===== src/rtl/crc16_frame_ctrl.sv =====
// rtl/crc16_frame_ctrl.sv - byte-to-bit sequencer driving one bit-serial crc16 engine
// Clears the engine per frame, shifts each accepted byte in over 8 cycles, captures the result.
module crc16_frame_ctrl #(
  parameter bit LSB_FIRST = 1'b0
) (
  input  logic        clk,
  input  logic        rst,
  input  logic        start,
  input  logic        abort,
  input  logic        byte_valid,
  input  logic [7:0]  byte_data,
  input  logic        byte_last,
  output logic        byte_ready,
  output logic        crc_rst,
  output logic        crc_en,
  output logic        crc_data,
  input  logic [15:0] crc_in,
  output logic        busy,
  output logic        done,
  output logic [15:0] crc_out,
  output logic [15:0] frame_len
);

  typedef enum logic [2:0] {
    S_IDLE,
    S_CLEAR,
    S_WAIT,
    S_SHIFT,
    S_FINISH,
    S_DONE
  } state_t;

  state_t      state_q, state_d;
  logic [7:0]  shreg_q, shreg_d;
  logic [2:0]  bit_cnt_q, bit_cnt_d;
  logic        last_q, last_d;
  logic [15:0] frame_len_q, frame_len_d;
  logic [15:0] crc_out_q, crc_out_d;
  logic        data_bit;

  always_ff @(posedge clk or posedge rst) begin
    if (rst) begin
      state_q     <= S_IDLE;
      shreg_q     <= 8'h00;
      bit_cnt_q   <= 3'd0;
      last_q      <= 1'b0;
      frame_len_q <= 16'h0000;
      crc_out_q   <= 16'h0000;
    end else begin
      state_q     <= state_d;
      shreg_q     <= shreg_d;
      bit_cnt_q   <= bit_cnt_d;
      last_q      <= last_d;
      frame_len_q <= frame_len_d;
      crc_out_q   <= crc_out_d;
    end
  end

  always_comb begin
    state_d     = state_q;
    shreg_d     = shreg_q;
    bit_cnt_d   = bit_cnt_q;
    last_d      = last_q;
    frame_len_d = frame_len_q;
    crc_out_d   = crc_out_q;

    case (state_q)
      S_IDLE: begin
        if (start) begin
          state_d     = S_CLEAR;
          frame_len_d = 16'h0000;
        end
      end
      S_CLEAR: state_d = S_WAIT;
      S_WAIT: begin
        if (byte_valid) begin
          shreg_d     = byte_data;
          last_d      = byte_last;
          bit_cnt_d   = 3'd0;
          frame_len_d = (frame_len_q == 16'hFFFF) ? frame_len_q : frame_len_q + 16'd1;
          state_d     = S_SHIFT;
        end
      end
      S_SHIFT: begin
        shreg_d   = LSB_FIRST ? {1'b0, shreg_q[7:1]} : {shreg_q[6:0], 1'b0};
        bit_cnt_d = bit_cnt_q + 3'd1;
        if (bit_cnt_q == 3'd7) state_d = last_q ? S_FINISH : S_WAIT;
      end
      S_FINISH: begin
        crc_out_d = crc_in;
        state_d   = S_DONE;
      end
      S_DONE:  state_d = S_IDLE;
      default: state_d = S_IDLE;
    endcase

    // Abort drops everything in flight; the partial length and old result stay visible.
    if (abort && (state_q != S_IDLE)) begin
      state_d     = S_IDLE;
      shreg_d     = shreg_q;
      bit_cnt_d   = bit_cnt_q;
      last_d      = last_q;
      frame_len_d = frame_len_q;
      crc_out_d   = crc_out_q;
    end
  end

  assign data_bit   = LSB_FIRST ? shreg_q[0] : shreg_q[7];
  assign byte_ready = (state_q == S_WAIT);
  assign crc_rst    = (state_q == S_CLEAR);
  assign crc_en     = (state_q == S_SHIFT);
  assign crc_data   = (state_q == S_SHIFT) & data_bit;
  assign busy       = (state_q != S_IDLE);
  assign done       = (state_q == S_DONE);
  assign crc_out    = crc_out_q;
  assign frame_len  = frame_len_q;

endmodule


===== config.mk =====
export PLATFORM = ihp-sg13g2
export DESIGN_NAME = crc16_frame_ctrl
export DESIGN_NICKNAME = d
export VERILOG_FILES = /design/src/rtl/crc16_frame_ctrl.sv
export SDC_FILE = /design/constraint.sdc
export NUM_CORES = 1
export LEC_CHECK = 0
export BUFFER_PORTS_ARGS = -buffer_cell sg13g2_buf_4
export CAP_MARGIN = 20
export CORE_MARGIN = 20
export CORE_UTILIZATION = 35
export CTS_CLUSTER_DIAMETER = 100
export DETAILED_ROUTE_END_ITERATION = 16
export PLACE_DENSITY = 0.69
export SLEW_MARGIN = 40
export SYNTH_ARGS = -nofsm -noshare
export SYNTH_HDL_FRONTEND = slang
export SYNTH_SLANG_ARGS = --single-unit

===== constraint.sdc =====
create_clock -name clk -period 1.1 [get_ports clk]
set_input_delay 0.055 -clock clk [delete_from_list [all_inputs] [get_ports clk]]
set_output_delay 0.055 -clock clk [all_outputs]
set_load 0.02 [all_outputs]

===== ihp-sg13g2_excerpts/config.mk =====
# Excerpt of ihp-sg13g2/config.mk
# A value set with ?= is a default, which the design's own settings replace.
export DONT_USE_CELLS += \
sg13g2_lgcp_1 \
sg13g2_sighold \
sg13g2_slgcp_1 \
sg13g2_dfrbp_2
export CORE_MARGIN ?= 17.5
export PLACE_DENSITY ?= 0.65
export MIN_ROUTING_LAYER    ?= Metal2
export MAX_ROUTING_LAYER    ?= Metal5

===== ihp-sg13g2_excerpts/tech.lef =====
# Excerpt of ihp-sg13g2/lef/sg13g2_tech.lef
LAYER Metal1
  TYPE ROUTING ;
  DIRECTION HORIZONTAL ;
  PITCH 0.42 ;
  WIDTH 0.16 ;
END Metal1
LAYER Metal2
  TYPE ROUTING ;
  DIRECTION VERTICAL ;
  PITCH 0.48 ;
  WIDTH 0.20 ;
END Metal2
LAYER Metal3
  TYPE ROUTING ;
  DIRECTION HORIZONTAL ;
  PITCH 0.42 ;
  WIDTH 0.20 ;
END Metal3
LAYER Metal4
  TYPE ROUTING ;
  DIRECTION VERTICAL ;
  PITCH 0.48 ;
  WIDTH 0.20 ;
END Metal4
LAYER Metal5
  TYPE ROUTING ;
  DIRECTION HORIZONTAL ;
  PITCH 0.42 ;
  WIDTH 0.20 ;
END Metal5
# Excerpt of ihp-sg13g2/lef/sg13g2_stdcell.lef
SITE CoreSite
  CLASS CORE ;
  SIZE 0.48 BY 3.78 ;
END CoreSite

===== ihp-sg13g2_excerpts/setRC.tcl =====
# Excerpt of ihp-sg13g2/setRC.tcl
# Resistance in kohm and capacitance in pF, per um of wire. Final timing uses extracted values instead.
set_layer_rc -layer Metal2 -resistance 2.53519E-03 -capacitance 1.69121E-04
set_layer_rc -layer Metal3 -resistance 1.54329E-03 -capacitance 1.82832E-04
set_layer_rc -layer Metal4 -resistance 6.31424E-04 -capacitance 1.66454E-04
set_layer_rc -layer Metal5 -resistance 6.84051E-04 -capacitance 8.57431E-05
set_wire_rc -signal -resistance 2.07259E-03 -capacitance 1.73072E-04
set_wire_rc -clock -resistance 2.48603E-03 -capacitance 1.44812E-04

===== ihp-sg13g2_excerpts/cells.lib =====
/* An excerpt, not the whole library; the values are those that the flow read. Cells: for some kinds
   of gate, the type with the most total area after synthesis. It also covers part of the worst
   setup path after synthesis. Delay tables are given for some arcs of that path, cut to the rows
   and columns near its slews and loads. Where several tables fit an arc's edges, the slowest sets
   its delay; tables that set no delay on this path are left out. Other cells, attributes and tables
   are omitted. */
/* ihp-sg13g2/lib/sg13g2_stdcell_typ_1p20V_25C.lib */
library (sg13g2_stdcell_typ_1p20V_25C) {
  delay_model : table_lookup;
  capacitive_load_unit (1,pf);
  leakage_power_unit : "1pW";
  time_unit : "1ns";
  voltage_unit : "1V";
  nom_temperature : 25;
  nom_voltage : 1.2;
  operating_conditions (sg13g2_stdcell_typ_1p20V_25C) {
    process : 1;
    temperature : 25;
    voltage : 1.2;
  }
  lu_table_template (TIMING_DELAY_7x7ds1) {
    variable_1 : input_net_transition;
    variable_2 : total_output_net_capacitance;
  }
  cell (sg13g2_a21o_2) {
    area : 14.5152;
    pin (X) {
      direction : "output";
      function : "((A1*A2)+B1)";
      timing () {
        related_pin : "A2";
        timing_sense : positive_unate;
        timing_type : combinational;
        when : "!B1";
        cell_rise (TIMING_DELAY_7x7ds1) {
          index_1 ("0.174, 0.3294");
          index_2 ("0.001, 0.0468");
          values ( \
            "0.149722, 0.229063", \
            "0.188454, 0.271042" \
          );
        }
      }
    }
    pin (A1) {
      direction : "input";
      capacitance : 0.00289873;
    }
    pin (A2) {
      direction : "input";
      capacitance : 0.00289238;
    }
    pin (B1) {
      direction : "input";
      capacitance : 0.00274853;
    }
  }
  cell (sg13g2_a21oi_1) {
    area : 9.072;
    cell_leakage_power : 114.477;
    pin (Y) {
      direction : "output";
      function : "!((A1*A2)+B1)";
    }
    pin (A1) {
      direction : "input";
      capacitance : 0.00301392;
    }
    pin (A2) {
      direction : "input";
      capacitance : 0.00304949;
    }
    pin (B1) {
      direction : "input";
      capacitance : 0.00287829;
    }
  }
  cell (sg13g2_dfrbpq_1) {
    area : 48.9888;
    cell_leakage_power : 510.516;
    pin (Q) {
      direction : "output";
      function : "IQ";
      timing () {
        related_pin : "CLK";
        timing_sense : non_unate;
        timing_type : rising_edge;
        cell_rise (TIMING_DELAY_7x7ds1) {
          index_1 ("0.0186, 0.0966");
          index_2 ("0.039, 0.0648");
          values ( \
            "0.264872, 0.336742", \
            "0.303134, 0.374646" \
          );
        }
      }
    }
    pin (CLK) {
      direction : "input";
      capacitance : 0.00276968;
    }
    pin (D) {
      direction : "input";
      capacitance : 0.00141962;
    }
    pin (RESET_B) {
      direction : "input";
      capacitance : 0.00508666;
    }
    ff (IQ,IQN) {
      clear : "RESET_B'";
      clocked_on : "CLK";
      next_state : "D";
    }
  }
  cell (sg13g2_mux2_1) {
    area : 18.144;
    cell_leakage_power : 246.339;
    pin (X) {
      direction : "output";
      function : "(!S*A0)+(S*A1)";
    }
    pin (A0) {
      direction : "input";
      capacitance : 0.00278055;
    }
    pin (A1) {
      direction : "input";
      capacitance : 0.00288461;
    }
    pin (S) {
      direction : "input";
      capacitance : 0.00505031;
    }
  }
  cell (sg13g2_nor4_2) {
    area : 21.7728;
    pin (Y) {
      direction : "output";
      function : "!(A+B+C+D)";
      timing () {
        related_pin : "B";
        timing_sense : negative_unate;
        timing_type : combinational;
        cell_rise (TIMING_DELAY_7x7ds1) {
          index_1 ("0.174, 0.3294, 0.6408");
          index_2 ("0.001, 0.0468, 0.078");
          values ( \
            "0.148284, 0.429142, 0.614416", \
            "0.171035, 0.469407, 0.655678", \
            "0.198486, 0.541047, 0.735455" \
          );
        }
      }
    }
    pin (A) {
      direction : "input";
      capacitance : 0.00575888;
    }
    pin (B) {
      direction : "input";
      capacitance : 0.00571716;
    }
    pin (C) {
      direction : "input";
      capacitance : 0.00567206;
    }
    pin (D) {
      direction : "input";
      capacitance : 0.00553397;
    }
  }
  cell (sg13g2_o21ai_1) {
    area : 9.072;
    cell_leakage_power : 126.64;
    pin (Y) {
      direction : "output";
      function : "!((A1+A2)*B1)";
      timing () {
        related_pin : "B1";
        timing_sense : negative_unate;
        timing_type : combinational;
        when : "(!A1 * A2)";
        cell_rise (TIMING_DELAY_7x7ds1) {
          index_1 ("0.0186, 0.0966");
          index_2 ("0.001, 0.0234");
          values ( \
            "0.0262113, 0.103863", \
            "0.049992, 0.147256" \
          );
        }
      }
    }
    pin (A1) {
      direction : "input";
      capacitance : 0.00337155;
    }
    pin (A2) {
      direction : "input";
      capacitance : 0.0033406;
    }
    pin (B1) {
      direction : "input";
      capacitance : 0.00320963;
    }
  }
}

## Word level (Yosys, flattened, before mapping)

Cells that the tools add are included.

- Flip-flop bits (word level): 47
- Input port bits: 30
- Output and inout port bits: 38

- Mux-type cells: 14
- Equality and inequality tests: 13
- Bitwise gates (word level): 2
- Add/subtract/negate cells: 2
- Reductions and logical operators: 10

Operator list:

| cell | number |
|---|---|
| $mux W16 | 3 |
| $pmux W16 S2 | 1 |
| $mux W3 | 6 |
| $add A16 B1 Y16 const B | 1 |
| $eq A16 B16 Y1 const B | 1 |
| $pmux W8 S2 | 1 |
| $pmux W3 S5 | 1 |
| $eq A3 B3 Y1 const B | 3 |
| $reduce_and A3 Y1 | 3 |
| $mux W8 | 1 |
| $eq A3 B2 Y1 const B | 2 |
| $ne A2 B2 Y1 const B | 3 |
| $pmux W3 S2 | 1 |
| $reduce_and A5 Y1 | 1 |
| $reduce_bool A2 Y1 | 2 |
| $add A3 B1 Y3 const B | 1 |
| $eq A3 B1 Y1 const B | 1 |
| $logic_not A3 Y1 | 1 |
| $ne A3 B1 Y1 const B | 1 |
| $ne A3 B2 Y1 const B | 1 |
| $ne A3 B3 Y1 const B | 1 |
| $reduce_bool A3 Y1 | 1 |
| $reduce_and A2 Y1 | 1 |
| $and A1 B1 Y1 | 1 |
| 2 further kinds | 2 |

## Logic depth before layout (Yosys ltp)

- Word-level depth: 4
- Mapped depth: 8

## Worst setup path before layout

No wires, ideal clock.

- Kind: register to register
- Start point: register frame_len_q[0] (netlist: frame_len[0])
- End point: register frame_len_q[1] (netlist: frame_len[1])
- Setup time: 129 ps
- Setup slack: -254 ps
- Data required time: 971 ps
- Arrival time: 1225 ps
- Clock period less this slack: 1354 ps
- Cell stages (with the launch flop): 8
- Cell sequence: dfrbpq_1 -> nand4_1 -> nor4_2 -> a21o_2 -> buf_8 -> buf_16 -> o21ai_1 -> o21ai_1

- Cells in the longest elaborated chain, start to end: 4

Ends and longest elaborated chain:

| item | line | text |
|---|---|---|
| start: declaration | 37 | `logic [15:0] frame_len_q, frame_len_d;` |
| start signal: assignment | 54 | `frame_len_q <= frame_len_d;` |
| $add A16 B1 Y16 | 80 | `frame_len_d = (frame_len_q == 16'hFFFF) ? frame_len_q : frame_len_q + 16'd1;` |
| $mux W16 | 80 |  |
| $mux W16 | 76 | `if (byte_valid) begin` |
| $pmux W16 S2 | 67 | `case (state_q)` |

Several ways; a longest one is shown, not always the timed one. The select of a mux whose other input is x is not followed.
A chain may end at the register's enable or synchronous reset.

## Worst setup path in the final report

- Start point: input port abort
- End point: register frame_len_q[9] (netlist: frame_len[9])

- Cells in the longest elaborated chain, start to end: 3

Ends and longest elaborated chain:

| item | line | text |
|---|---|---|
| start: declaration | 9 | `input logic abort,` |
| $logic_and A1 B1 Y1 | 98 | `if (abort && (state_q != S_IDLE)) begin` |
| $not A1 Y1 (no source line) | -- |  |
| $reduce_and A5 Y1 (no source line) | -- |  |

Every way passes these cells.

## Cells and area after synthesis, for the excerpt's cell types

Cells by type:

| library cell | number | area (um^2) |
|---|---|---|
| dfrbpq_1 | 47 | 2302.5 |
| mux2_1 | 18 | 326.6 |
| o21ai_1 | 28 | 254.0 |
| a21oi_1 | 22 | 199.6 |
| nor4_2 | 1 | 21.8 |
| a21o_2 | 1 | 14.5 |
| other types (24) | 128 | 1150.2 |
| all cells | 245 | 4269.1 |

## Cell delays on the worst setup path before layout

No wires, ideal clock.

- Kind: register to register
- Clock arrival at the launching flip-flop: 0.0000 ns

Arcs:

| library cell | arc | edges | input transition (ns) | output load (pF) | cell delay (ns) |
|---|---|---|---|---|---|
| dfrbpq_1 | CLK -> Q | rise -> rise | 0.0000 | 0.0434 | 0.2681 |
| nand4_1 | A -> Y | rise -> fall | 0.1834 | 0.0149 | 0.2290 |
| nor4_2 | B -> Y | fall -> rise | 0.2119 | 0.0242 | 0.2982 |
| a21o_2 | A2 -> X | rise -> rise | 0.2718 | 0.0087 | 0.1878 |
| buf_8 | A -> X | rise -> rise | 0.0415 | 0.0303 | 0.0785 |
| buf_16 | A -> X | rise -> rise | 0.0295 | 0.0332 | 0.0676 |
| o21ai_1 | A1 -> Y | rise -> fall | 0.0227 | 0.0031 | 0.0568 |
| o21ai_1 | B1 -> Y | fall -> rise | 0.0560 | 0.0014 | 0.0392 |

- Arrival time: 1.2252 ns
- Data required time: 0.9712 ns
- Setup slack: -0.2540 ns

==> metrics <==
CP max stage cell=dlygate4sd3_1; Diodes inserted=0; vias in the first global route=2266; critical path endpoint category=flop; hpwl dp=7293 um; Hold Path Sink=crc_out[9]$_DFFE_PP0P_; Metal2 usage=0.1339; crit start category=input pin; GR Layer Usage Metal3=0.08958; Hold Path Depth=2; status=complete, but fails checks; fin crit share=1.010; # nets final=414; Worst Tran Pin Value=227.0 ps; Worst Hold Class=in -> reg; Critical R2R Launch=frame_len[7]$_DFFE_PP0P_; Die X=150.4 um; max incr delay on CP=370 ps; area grow syn2layout=42.24%; syn_nets=275; synthesis-stage register bit count=47; Clock transition at path regs=40 ps; fin worst setup slack=-11.44 ps; DRT Pass-1 Iters=4; gpl congestion=0.4967; Mean Syn Cell Area=17.43 um2; crit path max fanout=8; initial antenna violation count=0; Worst Skew=7.419 ps; Initial Utilization=0.3670; Gate Count Post-Synth=245; Die ar.=0.02263 mm2; failing checks=negative setup slack; vias per cell=5.720; maximum clock frequency=0.8997 GHz; crit path cell chain=dlygate4sd3_1 -> buf_4 -> inv_1 -> nand4_1 -> a21oi_2 -> nand3_1 -> o21ai_1; crit path kind=in -> reg; Most used DFF post-synth=dfrbpq_1; final-report hold violation count=0; sum of negative setup slack=-30.65 ps; Final Instance Count excl. Fillers=389; dpl cell area=0.005570 mm2; Metal4 Use GR=0; CTS tree=built; WL per Instance=23.24 um; mapped cell area=0.004269 mm2; Critical Path RT=1200 ps; synth warn=1; max-fanout violation count=0; initial drt markers=114; Clock Sinks=47; Post-Place Cells=354; PortBufs=67; Crit path buffers/inverters=3; area occupied by multi-input gates=0.001813 mm2; Routed WL=9041 um; TritonCTS buffer count=9; core area=0.01163 mm2; Die Span Y=150.4 um; first-pass GRT wire length=13990 um; number of H-tree levels=3; Power Density=945.9 mW/mm2; Worst-Skew Late Latency=230 ps; Setup-failing EPs final=3; R2R depth=6; FF/Latch Area=0.002322 mm2; Most Crowded Layer GR=Metal2; Reg2Reg Setup Slack=-10 ps; crit path time final=1111 ps; via count=2225; # rows=28; Root Driver=buf_4; Seq/Total Area, Yosys=0.5393; VDD IR-drop max=0.02439 V; RSZ-0062 raised after global routing=yes; post-route ant nets=0; hold path startpoint=crc_in[9]; CP top delay family=buffers and inverters; I/O pins=68; Max Cap Violations=0; CTS Buffer Depth=2; reg2reg end=frame_len[14]$_DFFE_PP0P_; count of unique library cells instantiated by Yosys=30; CP arrival=1210 ps; Leak Pwr=393.6 nW; # fillers=657; global-route usage over all layers=0.05463; gr ovfl total=0; fraction of layout cells with a size suffix above 1=0.3239; fin. max-slew vios=0; largest net degree at the start of global routing=9; Max-slew headroom=0.9095; Design Area, Final=0.006073 mm2; # DRC=0; n_taps=0
[cells by family after synthesis]
| logic type | count (synthesis) | synth area share |
|---|---|---|
| multiplexers | 18 | 0.07650 |
| AO/OA/AOI/OAI | 59 | 0.1326 |
| buffers and inverters | 21 | 0.04505 |
| AND/OR/NAND/NOR | 100 | 0.2066 |
| flip-flops | 47 | 0.5393 |
[cell usage after synthesis (all sizes together), types with 3 or more instances]
| cell type | n | area share |
|---|---|---|
| nor2 | 25 | 0.043 |
| nor3 | 5 | 0.011 |
| dfrbpq | 47 | 0.54 |
| and2 | 10 | 0.021 |
| nor4 | 3 | 0.010 |
| nand3 | 18 | 0.038 |
| inv | 10 | 0.013 |
| nand2 | 19 | 0.032 |
| a21o | 3 | 0.0094 |
| mux2 | 18 | 0.077 |
| o21ai | 28 | 0.060 |
| nand2b | 5 | 0.011 |
| nand4 | 5 | 0.013 |
| buf | 11 | 0.032 |
| a21oi | 23 | 0.050 |
| a22oi | 4 | 0.010 |
[power by group]
group	total [W]	internal, W	switching (W)
combinational	0.00186	0.000915	0.000947
clock	0.000741	0.000365	0.000376
sequential	0.00314	0.00297	0.000170
[placed cells by master, fill, tap and decap left out, types with 6 or more instances in the layout]
cell type / instances
inv_1: 9
mux2_1: 18
nand3_1: 18
buf_8: 6
and2_1: 10
dfrbpq_1: 36
nand2_1: 14
nor2_1: 24
a21oi_1: 21
dlygate4sd3_1: 8
buf_1: 45
buf_4: 76
dfrbpq_2: 11
o21ai_1: 28
buf_2: 19
[flip-flops by register name, summed over array words and instances, names as in the netlist]
register,count
bit_cnt_q,3
frame_len,16
shreg_q,8
last_q,1
crc_out,16
state_q,3
[worst reg2reg max path, stage by stage (launching register included)]
cell and delay (ps):
dfrbpq_2 190, nand4_1 170, nor4_2 200, buf_2 150, nor2b_1 110, nand4_1 100, nand3_1 70
[layout make-up]
| cell class | instances | area share |
|---|---|---|
| multi-input cells | 177 | 0.2985 |
| inverters | 10 | 0.009561 |
| repair buffers | 139 | 0.2800 |
| flip-flops and latches | 47 | 0.3824 |
| clock inverters | 1 | 0.0008963 |
| clock buffers | 15 | 0.02868 |
[metrics by stage]
stage,power (W),setup slack [ps],hold WS [ps],util
final,0.005744,-11.44,16.36,0.5220
after global routing,0.006050,-71.03,1.241,0.5220
after CTS,0.005681,-27.95,4.872,0.5034
after detailed placement,0.004889,-29.46,220.7,0.4788
after global placement,0.004852,-18.45,219.9,0.4788
after floorplan,0.004136,-157.2,113.7,-
[metal layers]
metal   part of all wire  routed length [um]
Metal5                 0                   0
Metal2              0.53                4763
Metal3              0.46                4117
Metal4             0.018                 160
[repair_timing]
item	4_1_cts	5_1_grt
setup endpoints to repair	16	33
resized for setup	9	19
setup buffers	5	7
hold buffers	2	6
gates cloned	0	0
pin swaps	9	11
endpoints found under the hold margin	2	6
[how the worst max path moves through the flow]
stage / start / end / cells after the start
after floorplan: frame_len[4]$_DFFE_PP0P_ / frame_len[7]$_DFFE_PP0P_ / 7
after global routing: frame_len[1]$_DFFE_PP0P_ / frame_len[13]$_DFFE_PP0P_ / 8
final: abort / frame_len[9]$_DFFE_PP0P_ / 7
after detailed placement: state_q[1]$_DFFE_PP0P_ / shreg_q[2]$_DFFE_PP0P_ / 7
after CTS: frame_len[2]$_DFFE_PP0P_ / frame_len[14]$_DFFE_PP0P_ / 8
after global placement: state_q[1]$_DFFE_PP0P_ / shreg_q[2]$_DFFE_PP0P_ / 7
No activity file was read; power rests on OpenSTA's default activity.
